===== src/rtl/reabastecimento_rolhas_pkg.sv =====
// Shared state encoding and default constants for the cork refill controller.
package reabastecimento_rolhas_pkg;

  typedef enum logic [2:0] {
    ST_IDLE,
    ST_PEDIDO,
    ST_CARGA,
    ST_ESPERA_SOLTA,
    ST_FALHA
  } estado_t;

  localparam int LOTE_PADRAO    = 20;
  localparam int MAXIMO_PADRAO  = 99;
  localparam int LIMIAR_PADRAO  = 5;
  localparam int TIMEOUT_PADRAO = 255;

endpackage


===== src/rtl/reabastecimento_rolhas_soma_saturada.sv =====
// Saturating adder: min(count + LOTE, MAXIMO), computed in 8 bits.
module soma_saturada
  import reabastecimento_rolhas_pkg::*;
#(
  parameter int LOTE   = LOTE_PADRAO,
  parameter int MAXIMO = MAXIMO_PADRAO
) (
  input  logic [6:0] count,
  output logic [6:0] soma
);

  localparam logic [7:0] LOTE_W   = 8'(LOTE);
  localparam logic [7:0] MAXIMO_W = 8'(MAXIMO);

  logic [7:0] soma_bruta;

  assign soma_bruta = {1'b0, count} + LOTE_W;
  assign soma       = (soma_bruta > MAXIMO_W) ? MAXIMO_W[6:0] : soma_bruta[6:0];

endmodule


===== src/rtl/reabastecimento_rolhas.sv =====
// Cork refill controller: requests a batch, loads the counter, counts refills.
// Optional refill timeout fault is enabled by defining REFILL_TIMEOUT_EN.
module reabastecimento_rolhas
  import reabastecimento_rolhas_pkg::*;
#(
  parameter int LOTE    = LOTE_PADRAO,
  parameter int MAXIMO  = MAXIMO_PADRAO,
  parameter int LIMIAR  = LIMIAR_PADRAO,
  parameter int TIMEOUT = TIMEOUT_PADRAO
) (
  input  logic       CLOCK,
  input  logic       RESET,
  input  logic [6:0] COUNT,
  input  logic       ZERO,
  input  logic       PROD_EN,
  input  logic       MANUAL,
  input  logic       ACK,
  output logic       ENABLE,
  output logic       LOAD,
  output logic [6:0] DADOS,
  output logic       PEDIDO_REQ,
  output logic       ALARME,
  output logic       FALHA,
  output logic [7:0] N_RECARGAS
);

  localparam logic [6:0] LIMIAR_W = 7'(LIMIAR);

  estado_t    state_q, state_d;
  logic [7:0] n_recargas_q, n_recargas_d;
  logic       alarme_q, alarme_d;
  logic       estoque_baixo;
  logic [6:0] soma;

`ifdef REFILL_TIMEOUT_EN
  localparam logic [7:0] TIMEOUT_W = 8'(TIMEOUT);
  logic [7:0] tmo_q, tmo_d;
`endif

  soma_saturada #(
    .LOTE   (LOTE),
    .MAXIMO (MAXIMO)
  ) u_soma (
    .count (COUNT),
    .soma  (soma)
  );

  assign estoque_baixo = (COUNT <= LIMIAR_W);

  always_comb begin
    state_d      = state_q;
    n_recargas_d = n_recargas_q;
    alarme_d     = estoque_baixo;
`ifdef REFILL_TIMEOUT_EN
    tmo_d        = tmo_q;
`endif
    case (state_q)
      ST_IDLE: begin
        if (ZERO || (MANUAL && estoque_baixo)) begin
          state_d = ST_PEDIDO;
`ifdef REFILL_TIMEOUT_EN
          tmo_d   = '0;
`endif
        end
      end
      ST_PEDIDO: begin
        if (ACK) begin
          state_d = ST_CARGA;
        end
`ifdef REFILL_TIMEOUT_EN
        else if (tmo_q == TIMEOUT_W - 8'd1) begin
          state_d = ST_FALHA;
        end else begin
          tmo_d = tmo_q + 8'd1;
        end
`endif
      end
      ST_CARGA: begin
        state_d      = ST_ESPERA_SOLTA;
        n_recargas_d = n_recargas_q + 8'd1;
      end
      ST_ESPERA_SOLTA: begin
        if (!ACK) state_d = ST_IDLE;
      end
      ST_FALHA: state_d = ST_FALHA;
      default:  state_d = ST_IDLE;
    endcase
  end

  always_ff @(posedge CLOCK or posedge RESET) begin
    if (RESET) begin
      state_q      <= ST_IDLE;
      n_recargas_q <= '0;
      alarme_q     <= 1'b0;
    end else begin
      state_q      <= state_d;
      n_recargas_q <= n_recargas_d;
      alarme_q     <= alarme_d;
    end
  end

`ifdef REFILL_TIMEOUT_EN
  always_ff @(posedge CLOCK or posedge RESET) begin
    if (RESET) tmo_q <= '0;
    else       tmo_q <= tmo_d;
  end
  assign FALHA = (state_q == ST_FALHA);
`else
  assign FALHA = 1'b0;
`endif

  // ENABLE is combinational from PROD_EN, so RESET gates it to hold it low during reset
  assign ENABLE     = PROD_EN && (state_q == ST_IDLE) && !ZERO && !RESET;
  assign LOAD       = (state_q == ST_CARGA);
  assign DADOS      = (state_q == ST_CARGA) ? soma : 7'd0;
  assign PEDIDO_REQ = (state_q == ST_PEDIDO);
  assign ALARME     = alarme_q;
  assign N_RECARGAS = n_recargas_q;

endmodule


===== config.mk =====
export PLATFORM = ihp-sg13g2
export DESIGN_NAME = reabastecimento_rolhas
export DESIGN_NICKNAME = d
export VERILOG_FILES = /design/src/rtl/reabastecimento_rolhas_pkg.sv /design/src/rtl/reabastecimento_rolhas_soma_saturada.sv /design/src/rtl/reabastecimento_rolhas.sv
export SDC_FILE = /design/constraint.sdc
export NUM_CORES = 1
export LEC_CHECK = 0
export BUFFER_PORTS_ARGS = -buffer_cell sg13g2_buf_2
export CORE_AREA = 24 24 87 90
export DETAILED_ROUTE_END_ITERATION = 7
export DIE_AREA = 0 0 111 114
export HOLD_SLACK_MARGIN = 0.03
export PLACE_DENSITY = 0.68
export SETUP_SLACK_MARGIN = 0.3
export SLEW_MARGIN = 10
export SYNTH_ARGS = -nofsm -noshare
export SYNTH_HDL_FRONTEND = slang
export SYNTH_HIERARCHICAL = 1
export SYNTH_SLANG_ARGS = --single-unit

===== constraint.sdc =====
create_clock -name CLOCK -period 1 [get_ports CLOCK]
set_clock_uncertainty 0.2 [all_clocks]
set_input_delay 0.1 -clock CLOCK [delete_from_list [all_inputs] [get_ports CLOCK]]
set_output_delay 0.1 -clock CLOCK [all_outputs]
set_load 0.01 [all_outputs]

==> impl_results.md, run 1 <==
- PwrDens: 1010 nW/um^2
- Syn nets: 84
- Routability cong.: 0.522
- DRT Pass-1 Iters: 4
- Ranking of synthesized cells by area: dfrbpq_1, xor2_1, and2_1, xnor2_1, nand2_1
- CTS sink cnt: 12
- Post-synth top area cell: dfrbpq_1
- Worst Hold Slack: -0.118 ns
- # IOs: 33
- Initial Utilization: 31.5%
- GRT Overall Usage: 3.40%
- Max-fanout violation count: 0
- Synth top cells by count: dfrbpq_1, and2_1, nand2_1, xor2_1, inv_1
- Pins Over Slew Limit: 0
- Worst Setup Slack, final: -0.106 ns
- Crit path DAT: 0.81 ns
- Total power: 0.00196 W
- Vias per cell: 4.77
- H-tree levels: 1
- Final setup TNS: -1.11 ns
- N_diodes: 0
- RSZ-0062 raised after global routing: true
- Routed vias: 644
- Main synth FF type: dfrbpq_1
- Skew-Pair Late Insertion Delay: 0.16 ns
- Slew headroom: 92.6%
- Critical-path maximum fanout: 8
- Worst-Margin Slew: 0.185 ns
- Area Growth Syn to Fin: 62.3%
- Hold Path Class: input pin to flop
- Failing checks: hold timing, setup timing
- Row cnt: 16
- Final min period: 1.11 ns
- CTS Buf Count: 3
- Core area: 3800 sq um
- Syn_area_per_cell: 16.9 sq um
- Antenna-violating nets left: 0
- FILL cells: 219
- DP Wirelength: 2.38 mm
- I/O Buffers: 31
- Maximum VDD drop: 0.00514 V
- Syn Inst Count: 71
- Post-Place Worst Slack: -0.0472 ns
- Clk root buf: buf_2
- Warnings from Yosys: 4
- Mapped cell area: 1200 sq um
- Seq cells post-synth: 12
- Fraction of layout cells with a size suffix above 1: 46.7%
- CTS tree: done
- Die ar.: 12700 sq um
- Static Leak: 132 nW
- Tcrit/Tclk final: 111%
- Fmax: 0.904 GHz
- Post-synthesis sequential area ratio: 49.0%
- Total grt overflow: 0
- DRT Wirelength: 2.88 mm
- Clk buf depth: 2
- Initial DRC count: 39
- Wire length of the first global-routing pass: 4.72 mm
- Final Hold Viols: 8
- Status: complete, but fails checks
- Vias in the first global route: 759
- Final setup vio count: 15
- CP required: 0.70 ns
- Critical Path End Type: output pin
- Post-synth top area share: 49.0%
- Reg area: 597 sq um
- Clock transition at the registers of the reported paths: 0.06 ns
- Final #Nets: 149
- N_taps: 0
- Unique masters post-synth: 24
- Most frequent cell after synthesis: dfrbpq_1
- Avg WL per Cell: 21.3 microns
- Startpoint Class: flop
- # DRC: 0
- Kind of critical path: flop to output pin
- Die width: 111 microns
- Chip height: 114 microns
- Initial antenna violation count: 0
- Area of the multi-input gates: 599 sq um
- Max_cap viols: 0
- Pin count of the biggest net entering global routing: 9
## metrics by stage
| stage | cells | area [sq um] | util (%) |
|---|---|---|---|
| 3_5_place_dp | 116 | 1590 | 41.9 |
| 6_report | 135 | 1950 | 51.2 |
| 2_1_floorplan | 71 | 1210 | - |
| 5_1_grt | 135 | 1950 | 51.2 |
| 4_1_cts | 131 | 1840 | 48.4 |
| 3_3_place_gp | 116 | 1590 | 41.9 |
## registers in the layout, summed over array words and instances, names as in the netlist
| name | flops |
|---|---|
| ALARME | 1 |
| state_q | 3 |
| N_RECARGAS | 8 |
## path summary, 6_finish.rpt
kind	from	to	slack [ns]	cells past startpoint
min reg2reg	N_RECARGAS[7]$_DFFE_PP0P_	N_RECARGAS[7]$_DFFE_PP0P_	0.14	2
min in group asynchronous	RESET	N_RECARGAS[3]$_DFFE_PP0P_	-0.01	2
min	COUNT[1]	ALARME$_DFF_PP0_	-0.12	2
max in group asynchronous	RESET	N_RECARGAS[0]$_DFFE_PP0P_	0.42	3
max	state_q[0]$_DFFE_PP0P_	DADOS[2]	-0.11	5
max reg2reg	state_q[0]$_DFFE_PP0P_	N_RECARGAS[7]$_DFFE_PP0P_	-0.07	5
## power breakdown
part | internal [W] | total [W] | switching (W)
Combinational | 0.000552 | 0.000910 | 0.000357
Clock | 0.0000710 | 0.000161 | 0.0000895
Sequential | 0.000847 | 0.000890 | 0.0000433
## cell type report
cell class	instances	share of cell area (%)
Timing Repair Buffer	62	34.7
Multi-Input combinational cell	51	30.8
Clock buffer	4	1.77
Inverter	5	1.77
Sequential cell	12	30.7
Tie cell	1	0.373
## logic make-up after synthesis
group                  Yosys count  synth area share, %
AND/OR/NAND/NOR                 32                 25.9
XOR/XNOR                        10                 12.1
multiplexers                     1                 1.51
AO/OA/AOI/OAI                    8                 7.26
other                            1                0.605
flip-flops                      12                 49.0
buffers and inverters            7                 3.63
## repair_timing
| item | 4_1_cts | 5_1_grt |
|---|---|---|
| gates resized for setup | 23 | 9 |
| endpoints found under the setup margin | 30 | 30 |
| pin swaps | 6 | 6 |
| hold endpoints to repair | 8 | 8 |
| setup buffers | 11 | 4 |
## cell usage in the layout (no fill, tap or decap), drive strengths merged, types with 3 or more instances in the layout
cell and count:
a21oi 3, and2 9, buf 66, dfrbpq 12, inv 5, nand2 6
nand2b 4, nor3 4, xnor2 4, xor2 6
## layer usage
layer   wire [microns]  part of all wire (%)  global-route usage (%)
Metal2            1520                    53                    8.37
Metal3            1350                    47                    5.60
Metal4               7                  0.24                       0
Metal5               0                     0                       0
## worst max-delay path: stages (launching register included)
cell and delay, ns:
dfrbpq_2 0.19, nand2b_2 0.11, nor2_2 0.08, buf_8 0.09
and2_1 0.08, buf_2 0.09
Power figures use the tool's default switching activity.
==> run 2: changes to the inputs <==
--- a/config.mk
+++ b/config.mk
@@ -10,7 +10,7 @@
 export DETAILED_ROUTE_END_ITERATION = 7
 export DIE_AREA = 0 0 111 114
 export HOLD_SLACK_MARGIN = 0.03
-export PLACE_DENSITY = 0.68
+export PLACE_DENSITY = 0.66
 export SETUP_SLACK_MARGIN = 0.3
 export SLEW_MARGIN = 10
 export SYNTH_ARGS = -nofsm -noshare
==> constraint.sdc (replaced) <==
create_clock -name CLOCK -period 1.15 [get_ports CLOCK]
set_clock_uncertainty 0.2 [all_clocks]
set_input_delay 0.115 -clock CLOCK [delete_from_list [all_inputs] [get_ports CLOCK]]
set_output_delay 0.115 -clock CLOCK [all_outputs]
set_load 0.01 [all_outputs]
==> run 2 against run 1 <==
Compared with the run above: the flow finishes with violations (hold timing); worst setup slack improved by 0.11 ns; sequential share of layout area rose by 0.74 points; sequential power down 9.7%; sequential cell count unchanged; clock-buffer cell count unchanged; critical path type unchanged; largest power group unchanged; highest routed layer unchanged.
==> impl_results.md, run 2 (synthesis gave the netlist of run 1 again) <==
- Static Leak: 133 nW
- Core area: 3800 sq um
- Initial antenna violation count: 0
- Chip height: 114 microns
- Tcrit/Tclk final: 99.8%
- Area of the multi-input gates: 599 sq um
- Startpoint Class: flop
- Pin count of the biggest net entering global routing: 9
- Wl on Metal2: 1.67 mm
- Uppermost layer routed: Metal4
- Slew headroom: 91.3%
- Max-fanout violation count: 0
- Internal power: 0.00134 W
- CTS tree: done
- Wire length of the first global-routing pass: 4.47 mm
- Sequential power share: 44.6%
- Detail Route Metal3 WL: 1.46 mm
- Initial Utilization: 31.5%
- Final Hold Viols: 3
- Clock transition at the registers of the reported paths: 0.07 ns
- Utilization after layout: 50.1%
- R2R cell count: 7
- Routability cong.: 0.524
- N_diodes: 0
- Sw Share: 25.4%
- Reg area: 599 sq um
- Fraction of layout cells with a size suffix above 1: 47.3%
- # DRC: 0
- Critical-path maximum fanout: 5
- WHS Endpoint: ALARME$_DFF_PP0_
- Clk buf depth: 2
- CP required: 0.83 ns
- GRT Overall Usage: 3.25%
- Antenna-violating nets left: 0
- Final setup vio count: 0
- Critical Path End Type: output pin
- Hold Path Class: input pin to flop
- Max_cap viols: 0
- Psw: 0.000458 W
- Total grt overflow: 0
- Combinational share of power: 47.4%
- I/O Buffers: 31
- Routed vias: 676
- Fmax: 0.871 GHz
- Worst R2R Setup Slack: 0.01 ns
- Critical Path Start: state_q[0]$_DFFE_PP0P_
- CTS sink cnt: 12
- R2R Path End: N_RECARGAS[2]$_DFFE_PP0P_
- Vias per cell: 5.16
- Row cnt: 16
- FILL cells: 229
- Final #Nets: 145
- Final min period: 1.15 ns
- # IOs: 33
- DRT Pass-1 Iters: 4
- Failing checks: hold timing
- N_taps: 0
- Reg-to-Reg Start: state_q[0]$_DFFE_PP0P_
- Worst Hold Slack: -0.0996 ns
- H-tree levels: 1
- Kind of critical path: flop to output pin
- Crit path DAT: 0.83 ns
- Avg WL per Cell: 24.0 microns
- Worst-Margin Slew: 0.218 ns
- Max reg flops: 8
- Clk root buf: buf_2
- CTS Buf Count: 3
- DP Wirelength: 2.35 mm
- Leading cell type in the layout, fill and taps excluded: buf_2
- RSZ-0062 raised after global routing: true
- PwrDens: 944 nW/um^2
- Status: complete, but fails checks
- Metal4 WL: 21 microns
- WHS Path Cells: 2
- Total power: 0.00180 W
- Vias in the first global route: 673
- Initial DRC count: 53
- Die ar.: 12700 sq um
- DRT Wirelength: 3.15 mm
- Most frequent cells in the layout: buf_2, buf_1, and2_1, buf_8
- Clock Power Share: 8.0%
- Hold path start: COUNT[1]
- Maximum VDD drop: 0.00582 V
- Die width: 111 microns
- Skew-Pair Late Insertion Delay: 0.16 ns
- Pins Over Slew Limit: 0
- Area Growth Syn to Fin: 59.0%
-- run 2: changes by cell type in the layout (fill, tap and decap cells not counted) --
cell / delta
buf_1: -4
dfrbpq_2: +1
inv_1: +1
dfrbpq_1: -1
buf_8: -1
dlygate4sd3_1: +1
inv_4: -1
-- run 2: power by group through the flow --
stage,sequential (W),combinational [W],clock [W]
2_1_floorplan,0.000830,0.000205,0
3_3_place_gp,0.000789,0.000494,0
3_5_place_dp,0.000795,0.000502,0
4_1_cts,0.000798,0.000672,0.000149
5_1_grt,0.000812,0.000923,0.000164
6_report,0.000804,0.000853,0.000143
-- run 2: per-stage QoR --
stage | cells | instance area (sq um) | hold WS, ns | setup slack [ns] | setup TNS (ns)
floorplan | 71 | 1210 | -0.0111 | 0.116 | 0
global placement | 108 | 1550 | 0.0633 | 0.0600 | 0
detailed placement | 108 | 1550 | 0.0747 | 0.0110 | 0
CTS | 116 | 1720 | -0.107 | -0.0232 | -0.123
global route | 131 | 1910 | -0.106 | -0.0634 | -0.675
finish | 131 | 1910 | -0.0996 | 0.00198 | 0
-- run 2: per-layer routing --
metal | track usage [%] | vias to the layer above
Metal5 | 0 | -
Metal4 | 0 | 0
Metal3 | 5.29 | 6
Metal2 | 8.10 | 308
Metal1 | - | 362
-- run 2: final cells by class --
cell class	instances	share of cell area [%]
Timing Repair Buffer	58	33.5
Multi-Input combinational cell	51	31.4
Sequential cell	12	31.4
Clock buffer	4	1.81
Inverter	5	1.52
Tie cell	1	0.381
-- run 2: how the worst max path moves through the flow --
stage / to / slack (ns) / cells past startpoint
6_report: ENABLE / 0.002 / 5
5_1_grt: DADOS[5] / -0.06 / 5
4_1_cts: DADOS[5] / -0.02 / 5
3_5_place_dp: N_RECARGAS[7]$_DFFE_PP0P_ / 0.01 / 5
3_3_place_gp: N_RECARGAS[7]$_DFFE_PP0P_ / 0.06 / 5
2_1_floorplan: N_RECARGAS[7]$_DFFE_PP0P_ / 0.12 / 4
-- run 2: repair_timing --
item	4_1_cts	5_1_grt
endpoints found under the setup margin	21	24
gates resized for setup	15	14
setup buffers	4	14
endpoints found under the hold margin	7	7
pin swaps	6	10
-- run 2: worst max-delay path, cell delays in order (launching register included) --
cell,delay (ns)
dfrbpq_2,0.20
buf_1,0.08
buf_8,0.08
nor3_2,0.08
and4_1,0.15
buf_2,0.09
==> run 3: changes to the inputs <==
--- a/config.mk
+++ b/config.mk
@@ -10,8 +10,7 @@
 export DETAILED_ROUTE_END_ITERATION = 7
 export DIE_AREA = 0 0 111 114
 export HOLD_SLACK_MARGIN = 0.03
-export PLACE_DENSITY = 0.66
-export SETUP_SLACK_MARGIN = 0.3
+export SETUP_SLACK_MARGIN = 0.5
 export SLEW_MARGIN = 10
 export SYNTH_ARGS = -nofsm -noshare
 export SYNTH_HDL_FRONTEND = slang
==> run 3 against run 2 <==
Compared with the run above: the flow finishes with violations (hold timing, setup timing); wire length decreased by 3.8%; non-clock buffer count decreased by 4; register-to-register slack got worse by 0.02 ns; utilization increased by 1.6 points; cell area increased by 3.1%; largest cell class unchanged; highest routed layer unchanged.
==> impl_results.md, run 3 (synthesis gave the netlist of run 1 again) <==
- CTS tree: done
- Finished Layout Cells: 127
- Kind of critical path: flop to output pin
- Sw Share: 24.4%
- Worst Setup Slack, final: -0.0140 ns
- Initial antenna violation count: 0
- Fraction of layout cells with a size suffix above 1: 51.2%
- Startpoint Class: flop
- Clock Power Share: 7.6%
- Routed vias: 649
- GRT Overall Usage: 3.30%
- Worst Hold Slack: -0.0945 ns
- Utilization after layout: 51.7%
- I/O Buffers: 31
- Avg WL per Cell: 23.8 microns
- Final min period: 1.16 ns
- Initial DRC count: 34
- Area of the multi-input gates: 597 sq um
- Skew-Pair Late Insertion Delay: 0.16 ns
- Max reg flops: 8
- Vias per cell: 5.11
- Clk root buf: buf_2
- Psw: 0.000450 W
- Final #Nets: 141
- Worst-Margin Slew: 0.207 ns
- Max_cap viols: 0
- Critical Path End Type: output pin
- Area Growth Syn to Fin: 64.0%
- Vias in the first global route: 677
- Max-fanout violation count: 0
- Antenna-violating nets left: 0
- Chip height: 114 microns
- # IOs: 33
- Slew headroom: 91.7%
- PwrDens: 939 nW/um^2
- N_diodes: 0
- Clock transition at the registers of the reported paths: 0.06 ns
- DP Wirelength: 2.30 mm
- Leading cell type in the layout, fill and taps excluded: buf_2
- Die width: 111 microns
- CTS Buf Count: 3
- Wire length of the first global-routing pass: 4.46 mm
- Crit path DAT: 0.85 ns
- Pins Over Slew Limit: 0
- Post-Place Worst Slack: 0.0286 ns
- DRT Wirelength: 3.03 mm
- Final setup vio count: 2
- FILL cells: 219
- CP required: 0.83 ns
- CTS sink cnt: 12
- N_taps: 0
- Critical-path maximum fanout: 4
- H-tree levels: 1
- Maximum VDD drop: 0.00411 V
- Sequential power share: 44.2%
- Routability cong.: 0.536
- Fmax: 0.859 GHz
- Clk buf depth: 2
- Tcrit/Tclk final: 101%
- Placed cells: 107
- Pin count of the biggest net entering global routing: 9
- Status: complete, but fails checks
- Row cnt: 16
- Hold Path Class: input pin to flop
- Total power: 0.00185 W
- Internal power: 0.00140 W
- RSZ-0062 raised after global routing: true
- Static Leak: 132 nW
- Final Hold Viols: 4
- Most frequent cells in the layout: buf_2, buf_8, buf_1
- Core area: 3800 sq um
- Die ar.: 12700 sq um
- # DRC: 0
- Failing checks: hold timing, setup timing
- DRT Pass-1 Iters: 4
- Combinational share of power: 48.2%
- Initial Utilization: 31.5%
- Total grt overflow: 0
- Reg area: 604 sq um
## run 3: cell types whose count changed in the layout (fill, tap and decap cells not counted), sizes merged
cell | previous run | this run
dlygate4sd3 | 1 | 0
buf | 61 | 58
## run 3: metal layers
| metal | vias up | wire [microns] | GRT usage (%) |
|---|---|---|---|
| Metal3 | 6 | 1420 | 5.31 |
| Metal4 | 0 | 23 | 0 |
| Metal5 | - | 0 | 0 |
| Metal1 | 354 | - | - |
| Metal2 | 289 | 1590 | 8.29 |
## run 3: worst paths after layout
path,startpoint,to,slack (ns),depth (start not counted)
max,state_q[0]$_DFFE_PP0P_,ENABLE,-0.01,5
min,COUNT[1],ALARME$_DFF_PP0_,-0.09,2
max reg2reg,state_q[0]$_DFFE_PP0P_,N_RECARGAS[6]$_DFFE_PP0P_,-0.01,6
min reg2reg,N_RECARGAS[2]$_DFFE_PP0P_,N_RECARGAS[2]$_DFFE_PP0P_,0.09,1
max in group asynchronous,RESET,ALARME$_DFF_PP0_,0.55,3
min in group asynchronous,RESET,N_RECARGAS[7]$_DFFE_PP0P_,0,2
## run 3: repair_timing
action                                  4_1_cts  5_1_grt
setup buffers                                10        6
resized for setup                            23       15
pin swaps                                     8        8
endpoints found under the setup margin       38       30
endpoints found under the hold margin         7        7
## run 3: layout make-up
| type | count | share of cell area (%) |
|---|---|---|
| Timing Repair Buffer | 54 | 35.3 |
| Sequential cell | 12 | 30.7 |
| Multi-Input combinational cell | 51 | 30.4 |
| Clock buffer | 4 | 1.75 |
| Inverter | 5 | 1.48 |
| Tie cell | 1 | 0.369 |
## run 3: worst max-delay path: stages, from the launching register on
cell      delay (ns)
dfrbpq_2        0.20
buf_8           0.08
buf_16          0.07
nor3_2          0.08
and4_1          0.17
buf_2           0.09
## run 3: through the flow
step                area (sq um)  hold slack (ns)  TNS [ns]
floorplan                   1210          -0.0111         0
global placement            1540           0.0631         0
detailed placement          1540           0.0778         0
CTS                         1810           -0.103   -0.0389
global route                1970           -0.113    -0.812
finish                      1970          -0.0945   -0.0235
## run 3: power by group through the flow
| stage | Combinational [W] | Sequential (W) | Clock [W] |
|---|---|---|---|
| 6_report | 0.000889 | 0.000817 | 0.000141 |
| 5_1_grt | 0.000957 | 0.000826 | 0.000164 |
| 4_1_cts | 0.000741 | 0.000804 | 0.000147 |
| 3_5_place_dp | 0.000502 | 0.000792 | 0 |
| 3_3_place_gp | 0.000495 | 0.000789 | 0 |
| 2_1_floorplan | 0.000205 | 0.000830 | 0 |
